--- src/rtl/uart_pkg.sv ---
// Shared types and constants for the 16x oversampled UART receiver.
package uart_pkg;

    typedef enum logic [1:0] {
        IDLE  = 2'd0,
        START = 2'd1,
        DATA  = 2'd2,
        STOP  = 2'd3
    } rx_state_t;

    localparam int OS = 16;

    // Rounded clock divider for one oversample tick.
    function automatic int calc_div(input int clk_hz, input int baud, input int os);
        return (clk_hz + (os / 2) * baud) / (os * baud);
    endfunction

endpackage

--- src/rtl/baud_tick_gen.sv ---
// Free-running oversample tick: one-cycle pulse every DIV clocks.
module baud_tick_gen
    import uart_pkg::*;
#(
    parameter int CLK_HZ = 100_000_000,
    parameter int BAUD   = 115200,
    parameter int OS     = 16
) (
    input  logic clk,
    input  logic rst,
    output logic tick
);

    localparam int DIV = calc_div(CLK_HZ, BAUD, OS);
    localparam int W   = (DIV > 1) ? $clog2(DIV) : 1;
    localparam logic [W-1:0] LAST = W'(DIV - 1);

    logic [W-1:0] cnt;

    always_ff @(posedge clk) begin
        if (rst) begin
            cnt <= '0;
        end else if (cnt == LAST) begin
            cnt <= '0;
        end else begin
            cnt <= cnt + 1'b1;
        end
    end

    assign tick = (cnt == LAST);

endmodule

--- src/rtl/uart_rx_os16.sv ---
// 8N1 UART receiver, 16x oversampling with 3-sample majority vote.
module uart_rx_os16
    import uart_pkg::*;
#(
    parameter int CLK_HZ = 100_000_000,
    parameter int BAUD   = 115200
) (
    input  logic       clk,
    input  logic       rst,
    input  logic       rx,
    output logic       rx_flag,
    output logic [7:0] rx_data,
    output logic       frame_err,
    output logic       busy
);

    logic rx_m;
    logic rx_s;
    logic tick;

    always_ff @(posedge clk) begin
        if (rst) begin
            rx_m <= 1'b1;
            rx_s <= 1'b1;
        end else begin
            rx_m <= rx;
            rx_s <= rx_m;
        end
    end

    baud_tick_gen #(
        .CLK_HZ(CLK_HZ),
        .BAUD  (BAUD),
        .OS    (OS)
    ) u_tick (
        .clk (clk),
        .rst (rst),
        .tick(tick)
    );

    rx_state_t  state, state_n;
    logic [3:0] sc, sc_n;
    logic [2:0] bc, bc_n;
    logic [7:0] sh, sh_n;
    logic [2:0] cap, cap_n;
    logic       armed, armed_n;
    logic       flag_n, ferr_n;
    logic [7:0] data_n;
    logic       c9;
    logic       vote;

    // The sc=9 sample is live on the STOP decision tick itself.
    assign c9   = (sc == 4'd9) ? rx_s : cap[2];
    assign vote = (cap[0] & cap[1]) | (cap[0] & c9) | (cap[1] & c9);
    assign busy = (state != IDLE);

    always_ff @(posedge clk) begin
        if (rst) begin
            state     <= IDLE;
            sc        <= '0;
            bc        <= '0;
            sh        <= '0;
            cap       <= 3'b111;
            armed     <= 1'b1;
            rx_flag   <= 1'b0;
            rx_data   <= '0;
            frame_err <= 1'b0;
        end else begin
            state     <= state_n;
            sc        <= sc_n;
            bc        <= bc_n;
            sh        <= sh_n;
            cap       <= cap_n;
            armed     <= armed_n;
            rx_flag   <= flag_n;
            rx_data   <= data_n;
            frame_err <= ferr_n;
        end
    end

    always_comb begin
        state_n = state;
        sc_n    = sc;
        bc_n    = bc;
        sh_n    = sh;
        cap_n   = cap;
        armed_n = armed;
        flag_n  = 1'b0;
        ferr_n  = 1'b0;
        data_n  = rx_data;
        if (tick) begin
            if (state != IDLE) begin
                sc_n = sc + 4'd1;
                if (sc == 4'd7) cap_n[0] = rx_s;
                if (sc == 4'd8) cap_n[1] = rx_s;
                if (sc == 4'd9) cap_n[2] = rx_s;
            end
            unique case (state)
                IDLE: begin
                    sc_n = '0;
                    if (rx_s) begin
                        armed_n = 1'b1;
                    end else if (armed) begin
                        state_n = START;
                        sc_n    = 4'd1;
                    end
                end
                START: begin
                    if (sc == 4'd15) begin
                        sc_n = '0;
                        bc_n = '0;
                        state_n = vote ? IDLE : DATA;
                    end
                end
                DATA: begin
                    if (sc == 4'd15) begin
                        sc_n = '0;
                        sh_n = {vote, sh[7:1]};
                        if (bc == 3'd7) state_n = STOP;
                        else bc_n = bc + 3'd1;
                    end
                end
                STOP: begin
                    // Decide mid-bit so a following start edge is not missed.
                    if (sc == 4'd9) begin
                        state_n = IDLE;
                        sc_n    = '0;
                        if (vote) begin
                            data_n = sh;
                            flag_n = 1'b1;
                        end else begin
                            ferr_n  = 1'b1;
                            armed_n = 1'b0;
                        end
                    end
                end
            endcase
        end
    end

endmodule

--- config.mk ---
export PLATFORM = ihp-sg13g2
export DESIGN_NAME = uart_rx_os16
export DESIGN_NICKNAME = d
export VERILOG_FILES = /design/src/rtl/uart_pkg.sv /design/src/rtl/baud_tick_gen.sv /design/src/rtl/uart_rx_os16.sv
export SDC_FILE = /design/constraint.sdc
export NUM_CORES = 1
export LEC_CHECK = 0
export ABC_AREA = 0
export BUFFER_PORTS_ARGS = -buffer_cell sg13g2_buf_2
export CAP_MARGIN = 20
export CELL_PAD_IN_SITES_DETAIL_PLACEMENT = 0
export CELL_PAD_IN_SITES_GLOBAL_PLACEMENT = 1
export CORE_MARGIN = 20
export CORE_UTILIZATION = 40
export CTS_CLUSTER_SIZE = 8
export DETAILED_ROUTE_END_ITERATION = 6
export PLACE_DENSITY_LB_ADDON = 0.3
export SYNTH_ARGS = -nofsm -noshare
export SYNTH_HDL_FRONTEND = slang
export SYNTH_SLANG_ARGS = --single-unit
--- constraint.sdc ---
create_clock -name clk -period 1.5 [get_ports clk]
set_input_delay 0.45 -clock clk [delete_from_list [all_inputs] [get_ports clk]]
set_output_delay 0.45 -clock clk [all_outputs]
set_load 0.01 [all_outputs]
--- ihp-sg13g2_excerpts/config.mk ---
# Some lines of ihp-sg13g2/config.mk
# The design's config.mk overrides what is set with ?=.
export DONT_USE_CELLS += \
sg13g2_lgcp_1 \
sg13g2_sighold \
sg13g2_slgcp_1 \
sg13g2_dfrbp_2
export CORE_MARGIN ?= 17.5
export PLACE_DENSITY ?= 0.65
export MIN_ROUTING_LAYER    ?= Metal2
export MAX_ROUTING_LAYER    ?= Metal5
--- ihp-sg13g2_excerpts/tech.lef ---
# Some lines of ihp-sg13g2/lef/sg13g2_tech.lef
LAYER Metal1
  TYPE ROUTING ;
  DIRECTION HORIZONTAL ;
  PITCH 0.42 ;
  WIDTH 0.16 ;
END Metal1
LAYER Metal2
  TYPE ROUTING ;
  DIRECTION VERTICAL ;
  PITCH 0.48 ;
  WIDTH 0.20 ;
END Metal2
LAYER Metal3
  TYPE ROUTING ;
  DIRECTION HORIZONTAL ;
  PITCH 0.42 ;
  WIDTH 0.20 ;
END Metal3
LAYER Metal4
  TYPE ROUTING ;
  DIRECTION VERTICAL ;
  PITCH 0.48 ;
  WIDTH 0.20 ;
END Metal4
LAYER Metal5
  TYPE ROUTING ;
  DIRECTION HORIZONTAL ;
  PITCH 0.42 ;
  WIDTH 0.20 ;
END Metal5
# Some lines of ihp-sg13g2/lef/sg13g2_stdcell.lef
SITE CoreSite
  CLASS CORE ;
  SIZE 0.48 BY 3.78 ;
END CoreSite
--- ihp-sg13g2_excerpts/setRC.tcl ---
# Some lines of ihp-sg13g2/setRC.tcl
# kohm/um and pF/um, for estimates until the routed wires are extracted.
set_layer_rc -layer Metal2 -resistance 2.53519E-03 -capacitance 1.69121E-04
set_layer_rc -layer Metal3 -resistance 1.54329E-03 -capacitance 1.82832E-04
set_layer_rc -layer Metal4 -resistance 6.31424E-04 -capacitance 1.66454E-04
set_layer_rc -layer Metal5 -resistance 6.84051E-04 -capacitance 8.57431E-05
set_wire_rc -signal -resistance 2.07259E-03 -capacitance 1.73072E-04
set_wire_rc -clock -resistance 2.48603E-03 -capacitance 1.44812E-04
--- ihp-sg13g2_excerpts/cells.lib ---
/* Excerpt of the cell library that the flow read, with its values unchanged. Cells: for some kinds
   of gate, the type with the most instances after synthesis of run 1. It also covers part of the
   worst setup path after layout of run 1. Some of that path's arcs have their delay table, with
   only the index points near the path's slews and loads. The other tables are samples, cut to their
   first index points. Everything else is left out. */
/* ihp-sg13g2/lib/sg13g2_stdcell_typ_1p20V_25C.lib */
library (sg13g2_stdcell_typ_1p20V_25C) {
  delay_model : table_lookup;
  capacitive_load_unit (1,pf);
  leakage_power_unit : "1pW";
  time_unit : "1ns";
  voltage_unit : "1V";
  input_threshold_pct_fall : 50;
  input_threshold_pct_rise : 50;
  nom_temperature : 25;
  nom_voltage : 1.2;
  output_threshold_pct_fall : 50;
  output_threshold_pct_rise : 50;
  slew_lower_threshold_pct_fall : 20;
  slew_lower_threshold_pct_rise : 20;
  slew_upper_threshold_pct_fall : 80;
  slew_upper_threshold_pct_rise : 80;
  operating_conditions (sg13g2_stdcell_typ_1p20V_25C) {
    process : 1;
    temperature : 25;
    voltage : 1.2;
  }
  lu_table_template (TIMING_DELAY_7x7ds1) {
    variable_1 : input_net_transition;
    variable_2 : total_output_net_capacitance;
  }
  power_lut_template (passive_POWER_7x1ds1) {
    variable_1 : input_transition_time;
  }
  cell (sg13g2_and2_1) {
    area : 9.072;
    pin (X) {
      direction : "output";
      function : "(A*B)";
      timing () {
        related_pin : "B";
        timing_sense : positive_unate;
        timing_type : combinational;
        cell_rise (TIMING_DELAY_7x7ds1) {
          index_1 ("0.174, 0.3294");
          index_2 ("0.001, 0.0234");
          values ( \
            "0.12286, 0.19369", \
            "0.153264, 0.226618" \
          );
        }
      }
    }
    pin (A) {
      direction : "input";
      capacitance : 0.00254256;
    }
    pin (B) {
      direction : "input";
      capacitance : 0.00253612;
    }
  }
  cell (sg13g2_buf_2) {
    area : 9.072;
    pin (X) {
      direction : "output";
      function : "A";
      timing () {
        related_pin : "A";
        timing_sense : positive_unate;
        timing_type : combinational;
        cell_rise (TIMING_DELAY_7x7ds1) {
          index_1 ("0.0186, 0.0966");
          index_2 ("0.001, 0.0468");
          values ( \
            "0.0560683, 0.126202", \
            "0.0935084, 0.164723" \
          );
        }
      }
    }
    pin (A) {
      direction : "input";
      capacitance : 0.00261926;
    }
  }
  cell (sg13g2_dfrbpq_1) {
    area : 48.9888;
    cell_leakage_power : 510.516;
    pin (Q) {
      direction : "output";
      function : "IQ";
    }
    pin (CLK) {
      direction : "input";
      capacitance : 0.00276968;
      internal_power () {
        rise_power (passive_POWER_7x1ds1) {
          index_1 ("0.0186, 0.0966, 0.174");
          values ( \
            "0.0110468, 0.0106605, 0.0106869" \
          );
        }
      }
    }
    pin (D) {
      direction : "input";
      capacitance : 0.00141962;
    }
    pin (RESET_B) {
      direction : "input";
      capacitance : 0.00508666;
    }
    ff (IQ,IQN) {
      clear : "RESET_B'";
      clocked_on : "CLK";
      next_state : "D";
    }
  }
  cell (sg13g2_mux2_1) {
    area : 18.144;
    cell_leakage_power : 246.339;
    pin (X) {
      direction : "output";
      function : "(!S*A0)+(S*A1)";
      timing () {
        related_pin : "A0";
        timing_sense : positive_unate;
        timing_type : combinational;
        cell_rise (TIMING_DELAY_7x7ds1) {
          index_1 ("0.0186, 0.0966");
          index_2 ("0.001, 0.0234, 0.039");
          values ( \
            "0.0777625, 0.147273, 0.190965", \
            "0.112718, 0.182556, 0.226343" \
          );
        }
      }
    }
    pin (A0) {
      direction : "input";
      capacitance : 0.00278055;
    }
    pin (A1) {
      direction : "input";
      capacitance : 0.00288461;
    }
    pin (S) {
      direction : "input";
      capacitance : 0.00505031;
    }
  }
  cell (sg13g2_nand2_1) {
    area : 7.2576;
    cell_leakage_power : 81.2456;
    pin (Y) {
      direction : "output";
      function : "!(A*B)";
    }
    pin (A) {
      direction : "input";
      capacitance : 0.00288593;
    }
    pin (B) {
      direction : "input";
      capacitance : 0.00297812;
    }
  }
  cell (sg13g2_nand4_1) {
    area : 10.8864;
    pin (Y) {
      direction : "output";
      function : "!(A*B*C*D)";
      timing () {
        related_pin : "B";
        timing_sense : negative_unate;
        timing_type : combinational;
        cell_fall (TIMING_DELAY_7x7ds1) {
          index_1 ("0.0966, 0.174, 0.3294");
          index_2 ("0.001, 0.0234");
          values ( \
            "0.0971045, 0.281225", \
            "0.115536, 0.311595", \
            "0.142168, 0.366828" \
          );
        }
      }
    }
    pin (A) {
      direction : "input";
      capacitance : 0.00287103;
    }
    pin (B) {
      direction : "input";
      capacitance : 0.00301034;
    }
    pin (C) {
      direction : "input";
      capacitance : 0.00302907;
    }
    pin (D) {
      direction : "input";
      capacitance : 0.00299934;
    }
  }
  cell (sg13g2_nor2b_1) {
    area : 9.072;
    cell_leakage_power : 130.258;
    pin (Y) {
      direction : "output";
      function : "!(A+!B_N)";
    }
    pin (A) {
      direction : "input";
      capacitance : 0.00292348;
    }
    pin (B_N) {
      direction : "input";
      capacitance : 0.00226593;
    }
  }
}
[The excerpt's cells in the synthesized netlist of run 1]
Cells by type
  dfrbpq_1: count 39, area 1910.6 sq um
  nand2_1: count 27, area 196.0 sq um
  nor2b_1: count 16, area 145.2 sq um
  mux2_1: count 15, area 272.2 sq um
  nand4_1: count 7, area 76.2 sq um
  and2_1: count 4, area 36.3 sq um
  buf_2: count 2, area 18.1 sq um
  types not in the excerpt (23): count 92, area 909.0 sq um
  all cells: count 202, area 3563.4 sq um

[Worst setup path after layout of run 1, arc by arc]
Extracted parasitics: loads include the wires, and delays are computed at the effective capacitance, not at the whole load.
Start of the path
  path kind: register to register
  clock arrival at the launching flip-flop: 0.2227 ns
Arc by arc
  dfrbpq_1: arc CLK -> Q, edge in and out rise -> rise, wire delay to the input 0.0000 ns, slew at the input 0.0388 ns, load 0.0296 pF, cell delay 0.2484 ns
  nand4_1: arc B -> Y, edge in and out rise -> fall, wire delay to the input 0.0005 ns, slew at the input 0.1257 ns, load 0.0194 pF, cell delay 0.2591 ns
  nor4_2: arc D -> Y, edge in and out fall -> rise, wire delay to the input 0.0004 ns, slew at the input 0.2437 ns, load 0.0148 pF, cell delay 0.2068 ns
  and2_1: arc B -> X, edge in and out rise -> rise, wire delay to the input 0.0001 ns, slew at the input 0.2002 ns, load 0.0072 pF, cell delay 0.1477 ns
  buf_2: arc A -> X, edge in and out rise -> rise, wire delay to the input 0.0000 ns, slew at the input 0.0473 ns, load 0.0384 pF, cell delay 0.1271 ns
  mux2_1: arc A0 -> X, edge in and out rise -> rise, wire delay to the input 0.0008 ns, slew at the input 0.0874 ns, load 0.0027 pF, cell delay 0.1140 ns
  nor2b_1: arc B_N -> Y, edge in and out rise -> rise, wire delay to the input 0.0000 ns, slew at the input 0.0318 ns, load 0.0018 pF, cell delay 0.0822 ns
At the end point
  data arrival time: 1.4098 ns
  required time: 1.6035 ns
  setup slack: 0.1937 ns

==> impl_metrics.env, run 1 <==
export IMPL_status="finished, final reports clean"
export IMPL_final_nets=274
export IMPL_ios=14
export IMPL_max_freq_mhz=766
export IMPL_cts_buffer_depth=2
export IMPL_yosys_cell_count_top_type="dfrbpq_1"
export IMPL_gp_congestion=0.468
export IMPL_fin_skew_ps=2.54
export IMPL_fin_setup_tns_ps=0
export IMPL_syn_inst=202
export IMPL_die_h_um=134
export IMPL_cp_required_ps=1600
export IMPL_rsz0062_at_grt="false"
export IMPL_grt_pass1_vias=1557
export IMPL_vias_per_cell=5.40
export IMPL_cts_buffers=9
export IMPL_port_buffer_count=13
export IMPL_ctsHoldBuffers=0
export IMPL_wl_metal4_um=53
export IMPL_coreArea_sq_um=8530
export IMPL_vias=1458
export IMPL_placed_cells=259
export IMPL_synth_area_leaders="dfrbpq_1, mux2_1, nand2_1, nor2b_1, a21oi_1"
export IMPL_fin_ws_ps=194
export IMPL_period_needed_ps=1310
export IMPL_initialDrtViolationCount=62
export IMPL_htreeDepth=3
export IMPL_max_cap_viol_count=0
export IMPL_fin_crit_sh_pct=87.1
export IMPL_overflow=0
export IMPL_placed_cell_area_sq_um=3990
export IMPL_grt_use_total_pct=4.55
export IMPL_place_worst_setup_slack_ps=136
export IMPL_setup_viol_count_final=0
export IMPL_powerDensity_nw_per_um2=455
export IMPL_worst_pin_slew_ps=307
export IMPL_syn_area_sq_um=3560
export IMPL_area_growth_pct=16.3
export IMPL_die_area_sq_um=18100
export IMPL_fin_util_pct=48.6
export IMPL_synth_distinct_cells=30
export IMPL_drv_slew=0
export IMPL_fill_cells=529
export IMPL_drive_gt1_share_pct=11.1
export IMPL_yosysSeqAreaShare_pct=53.6
export IMPL_relSlewSlack_pct=87.8
export IMPL_synth_top_area_share_pct=53.6
export IMPL_wl_metal2_um=3050
export IMPL_cp_arrival_ps=1410
export IMPL_synth_common_cells="dfrbpq_1, nand2_1, nor2b_1"
export IMPL_yosys_area_top_type="dfrbpq_1"
export IMPL_clkTransAtPathRegs_ps=40
export IMPL_synth_seq_cells=39
export IMPL_rows=24
export IMPL_cts_sinks=39
export IMPL_die_w_um=134
export IMPL_grt_max_degree=9
export IMPL_final_cells=270
export IMPL_power_leakage_nw=285
export IMPL_criticalPathCategory="reg2reg"
export IMPL_hold_path_class="reg2reg"
export IMPL_dp_hpwl_um=3950
export IMPL_critPathLaunchType="flop"
export IMPL_clock_latency_ps=230
export IMPL_taps=0
export IMPL_ant_nets=0
export IMPL_wl_metal3_um=2150
export IMPL_clockRootBuffer="buf_4"
export IMPL_avgSynthCellArea_sq_um=17.6
export IMPL_synth_yosys_warnings=1
export IMPL_wl_um=5250
export IMPL_grt_first_pass_wirelength_um=9020
export IMPL_antenna_found_initial=0
export IMPL_antenna_cells=0
export IMPL_initial_core_util_pct=41.8
export IMPL_drc=0
export IMPL_crit_path_end_kind="flop"
export IMPL_final_cell_area_sq_um=4150
export IMPL_fanout_violations=0
export IMPL_ir_worst_vdd_uv=3050
export IMPL_synthFlopType="dfrbpq_1"
export IMPL_cts_tree="built"
export IMPL_hold_viol_final=0
export IMPL_top_layer="Metal4"
export IMPL_cp_max_fo=8
export IMPL_wl_per_cell_um=19.4
export IMPL_firstDrtPassIters=4
==> stage by stage <==
stage          power (W)  hold WS (ps)
2_1_floorplan    0.00144           266
3_3_place_gp     0.00145           274
3_5_place_dp     0.00145           278
4_1_cts          0.00190           294
5_1_grt          0.00195           315
6_report         0.00188           290
==> cell usage in the layout, fill, tap and decap left out <==
cell,n
dfrbpq_1,39
tiehi,39
nand2_1,27
nor2b_1,16
mux2_1,15
buf_2,14
a21oi_1,13
buf_1,13
buf_4,10
nor2_1,9
inv_1,8
or2_1,8
nand3_1,7
nand2b_1,7
nand4_1,7
o21ai_1,6
nor3_1,5
and2_1,4
xor2_1,4
a221oi_1,3
nor4_2,2
nor4_1,2
a21o_1,2
nand3b_1,2
xnor2_1,2
nor2_2,1
nand2_2,1
nor3_2,1
a22oi_1,1
and4_1,1
buf_8,1
==> per-layer routing <==
metal | global-route usage, % | up-vias
Metal1 | - | 816
Metal2 | 12.2 | 627
Metal3 | 6.73 | 15
Metal4 | 0 | 0
Metal5 | 0 | -
==> flip-flops by register name, summed over array words and instances (netlist names), 2 cells and up <==
signal      flops
bc              3
cap             3
rx_data         8
sc              4
sh              8
state           2
u_tick.cnt      6
==> layout make-up <==
| class | count | area (sq um) | area share (%) |
|---|---|---|---|
| Sequential cell | 39 | 1910 | 46.1 |
| Tie cell | 39 | 283 | 6.83 |
| Multi-Input combinational cell | 146 | 1520 | 36.6 |
| Clock inverter | 1 | 5.44 | 0.131 |
| Clock buffer | 9 | 131 | 3.15 |
| Timing Repair Buffer | 29 | 259 | 6.26 |
| Inverter | 7 | 38.1 | 0.919 |
==> worst paths after layout <==
| check | slack [ps] | cells past startpoint | start | to |
|---|---|---|---|---|
| worst max register to register | 190 | 6 | sc[0]$_SDFFE_PP0P_ | bc[0]$_SDFFE_PP0P_ |
| worst min register to register | 290 | 1 | rx_m$_SDFF_PP1_ | rx_s$_SDFF_PP1_ |
| worst min-delay path | 290 | 1 | rx_m$_SDFF_PP1_ | rx_s$_SDFF_PP1_ |
| worst max-delay path | 190 | 6 | sc[0]$_SDFFE_PP0P_ | bc[0]$_SDFFE_PP0P_ |
==> worst max-delay path, stage by stage (launching register included) <==
cell      delay (ps)
dfrbpq_1         250
nand4_1          260
nor4_2           210
and2_1           150
buf_2            130
mux2_1           110
nor2b_1           80
==> power breakdown <==
group          switching, W  total (W)  internal [W]
combinational     0.0000284  0.0000394     0.0000110
sequential       0.00000672    0.00140       0.00139
clock              0.000223   0.000445      0.000221
==> repair_timing <==
item,CTS,global route
gates resized for setup,0,1
endpoints found under the setup margin,0,4
setup buffers,0,1
==> logic make-up (layout without fill, tap and decap cells) <==
family	after synthesis	in the layout	synth area share [%]
buffers and inverters	16	46	3.67
other	1	39	0.204
XOR/XNOR	6	6	2.44
AO/OA/AOI/OAI	25	25	7.08
AND/OR/NAND/NOR	100	100	25.4
multiplexers	15	15	7.64
flip-flops	39	39	53.6
(Power assumes the default switching activity.)
==> inputs of run 2 (changes only) <==
==> constraint.sdc (replaced) <==
create_clock -name clk -period 1.5 [get_ports clk]
set_input_delay 0.15 -clock clk [delete_from_list [all_inputs] [get_ports clk]]
set_output_delay 0.15 -clock clk [all_outputs]
set_load 0.01 [all_outputs]
==> run 2 against run 1 <==
Effect of this change: first-iteration DRC count shrank 15%; global-route usage up 0.22 points; die area did not move; sequential cell count stayed put; clock skew increased by 1.7 ps; fmax decreased by 1.1%; clock power rose by 2%; worst setup slack lost 15 ps; sequential power hardly changed; via count shrank 1.2%; utilization increased by 0.064 points; critical endpoint is now armed$_SDFFE_PP1P_; largest cell class unchanged.
==> impl_metrics.env, run 2 (synthesis results as in run 1) <==
export IMPL_port_buffer_count=13
export IMPL_grt_first_pass_wirelength_um=9450
export IMPL_die_h_um=134
export IMPL_drive_gt1_share_pct=11.1
export IMPL_cts_resized=0
export IMPL_cts_tree="built"
export IMPL_worst_pin_slew_ps=302
export IMPL_ios=14
export IMPL_setup_viol_count_final=0
export IMPL_fin_crit_sh_pct=88.1
export IMPL_dp_hpwl_um=4120
export IMPL_final_nets=275
export IMPL_coreArea_sq_um=8530
export IMPL_p_switching_w=0.000265
export IMPL_comb_power_share_pct=2.0
export IMPL_cp_required_ps=1610
export IMPL_crit_path_end_kind="flop"
export IMPL_rows=24
export IMPL_criticalPathCategory="reg2reg"
export IMPL_grt_use_total_pct=4.77
export IMPL_die_area_sq_um=18100
export IMPL_r2r_start="u_tick.cnt[0]$_SDFF_PP0_"
export IMPL_grt_max_degree=9
export IMPL_p_int_w=0.00163
export IMPL_timing_rr_end="armed$_SDFFE_PP1P_"
export IMPL_cts_sinks=39
export IMPL_critPathLaunchType="flop"
export IMPL_firstDrtPassIters=4
export IMPL_vias=1441
export IMPL_gp_congestion=0.468
export IMPL_power_leakage_nw=283
export IMPL_max_freq_mhz=757
export IMPL_initialDrtViolationCount=53
export IMPL_period_needed_ps=1320
export IMPL_clkPwrFrac_pct=23.9
export IMPL_final_cell_mix="dfrbpq_1, tiehi, nand2_1, nor2b_1"
export IMPL_clock_latency_ps=230
export IMPL_final_cell_area_sq_um=4150
export IMPL_hold_ws_ps=79.5
export IMPL_drv_slew=0
export IMPL_cts_buffers=9
export IMPL_status="finished, final reports clean"
export IMPL_fin_skew_ps=4.28
export IMPL_cts_buffer_depth=2
export IMPL_min_delay_start="rx"
export IMPL_die_w_um=134
export IMPL_pwr_share_seq_pct=74.0
export IMPL_cp_max_fo=6
export IMPL_hold_viol_final=0
export IMPL_area_growth_pct=16.5
export IMPL_grt_pass1_vias=1568
export IMPL_placed_cell_area_sq_um=3990
export IMPL_r2r_cells=8
export IMPL_htreeDepth=3
export IMPL_ir_worst_vdd_uv=3260
export IMPL_ant_nets=0
export IMPL_taps=0
export IMPL_hold_path_class="in2reg"
export IMPL_drc=0
export IMPL_fill_cells=529
export IMPL_overflow=0
export IMPL_antenna_cells=0
export IMPL_fanout_violations=0
export IMPL_relSlewSlack_pct=88.0
export IMPL_antenna_found_initial=0
export IMPL_initial_core_util_pct=41.8
export IMPL_wl_um=5400
export IMPL_reg2reg_slack_ps=180
export IMPL_min_to="rx_m$_SDFF_PP1_"
export IMPL_clockRootBuffer="buf_4"
export IMPL_cp_arrival_ps=1430
export IMPL_swShare_pct=14.0
export IMPL_holdPathStages=2
export IMPL_powerDensity_nw_per_um2=455
export IMPL_max_cap_viol_count=0
export IMPL_rsz0062_at_grt="false"
export IMPL_fin_setup_tns_ps=0
export IMPL_top_regs="rx_data x8, sh x8, u_tick.cnt x6"
export IMPL_vias_per_cell=5.32
export IMPL_wl_per_cell_um=19.9
export IMPL_clkTransAtPathRegs_ps=40
==> run 2: changes by cell type in the layout (fill, tap and decap cells not counted) <==
| cell | previous run | this run |
|---|---|---|
| nor2_2 | 1 | 0 |
| nor2_1 | 9 | 10 |
| buf_2 | 14 | 15 |
==> run 2: worst max-delay path by stage <==
| stage | startpoint | endpoint | slack (ps) |
|---|---|---|---|
| after detailed placement | u_tick.cnt[0]$_SDFF_PP0_ | armed$_SDFFE_PP1P_ | 110 |
| after CTS | u_tick.cnt[0]$_SDFF_PP0_ | armed$_SDFFE_PP1P_ | 100 |
| after global placement | u_tick.cnt[0]$_SDFF_PP0_ | cap[0]$_SDFFE_PP1P_ | 160 |
| after floorplan | u_tick.cnt[0]$_SDFF_PP0_ | bc[0]$_SDFFE_PP0P_ | 270 |
| final | u_tick.cnt[0]$_SDFF_PP0_ | armed$_SDFFE_PP1P_ | 180 |
| after global routing | u_tick.cnt[0]$_SDFF_PP0_ | armed$_SDFFE_PP1P_ | 50 |
==> run 2: stage by stage <==
step           cells  setup slack, ps  total power, W  utilization, %
2_1_floorplan    240              268         0.00144               -
3_3_place_gp     259              158         0.00145            46.8
3_5_place_dp     259              113         0.00145            46.8
4_1_cts          269             95.6         0.00191            48.4
5_1_grt          271             53.9         0.00196            48.6
6_report         271              179         0.00189            48.6
==> run 2: metal layers <==
metal / track usage (%) / routed length [um] / vias up
Metal5: 0 / 0 / -
Metal4: 0 / 66 / 0
Metal3: 6.83 / 2180 / 18
Metal2: 13.0 / 3150 / 602
Metal1: - / - / 821
==> run 2: cell type report <==
class | count | area [sq um] | share of cell area [%]
Clock inverter | 1 | 5.44 | 0.131
Sequential cell | 39 | 1910 | 46.0
Multi-Input combinational cell | 146 | 1520 | 36.5
Timing Repair Buffer | 30 | 269 | 6.47
Tie cell | 39 | 283 | 6.82
Clock buffer | 9 | 131 | 3.15
Inverter | 7 | 38.1 | 0.918
==> run 2: power by group through the flow <==
stage          Sequential, W  Clock (W)  Combinational (W)
5_1_grt              0.00140   0.000516          0.0000461
4_1_cts              0.00140   0.000472          0.0000375
2_1_floorplan        0.00141          0          0.0000312
3_5_place_dp         0.00142          0          0.0000373
6_report             0.00140   0.000452          0.0000387
3_3_place_gp         0.00142          0          0.0000374
==> run 2: timing repair <==
action,in CTS,in global routing
endpoints found under the setup margin,0,2
hold buffers,0,0
setup buffers,0,2
==> run 2: critical path, stage by stage, from the launching register on <==
cell,delay [ps]
dfrbpq_1,240
nand3_1,110
buf_4,100
nor3_2,110
buf_1,160
buf_1,150
nand4_1,160
nand2_1,70
nand3b_1,90
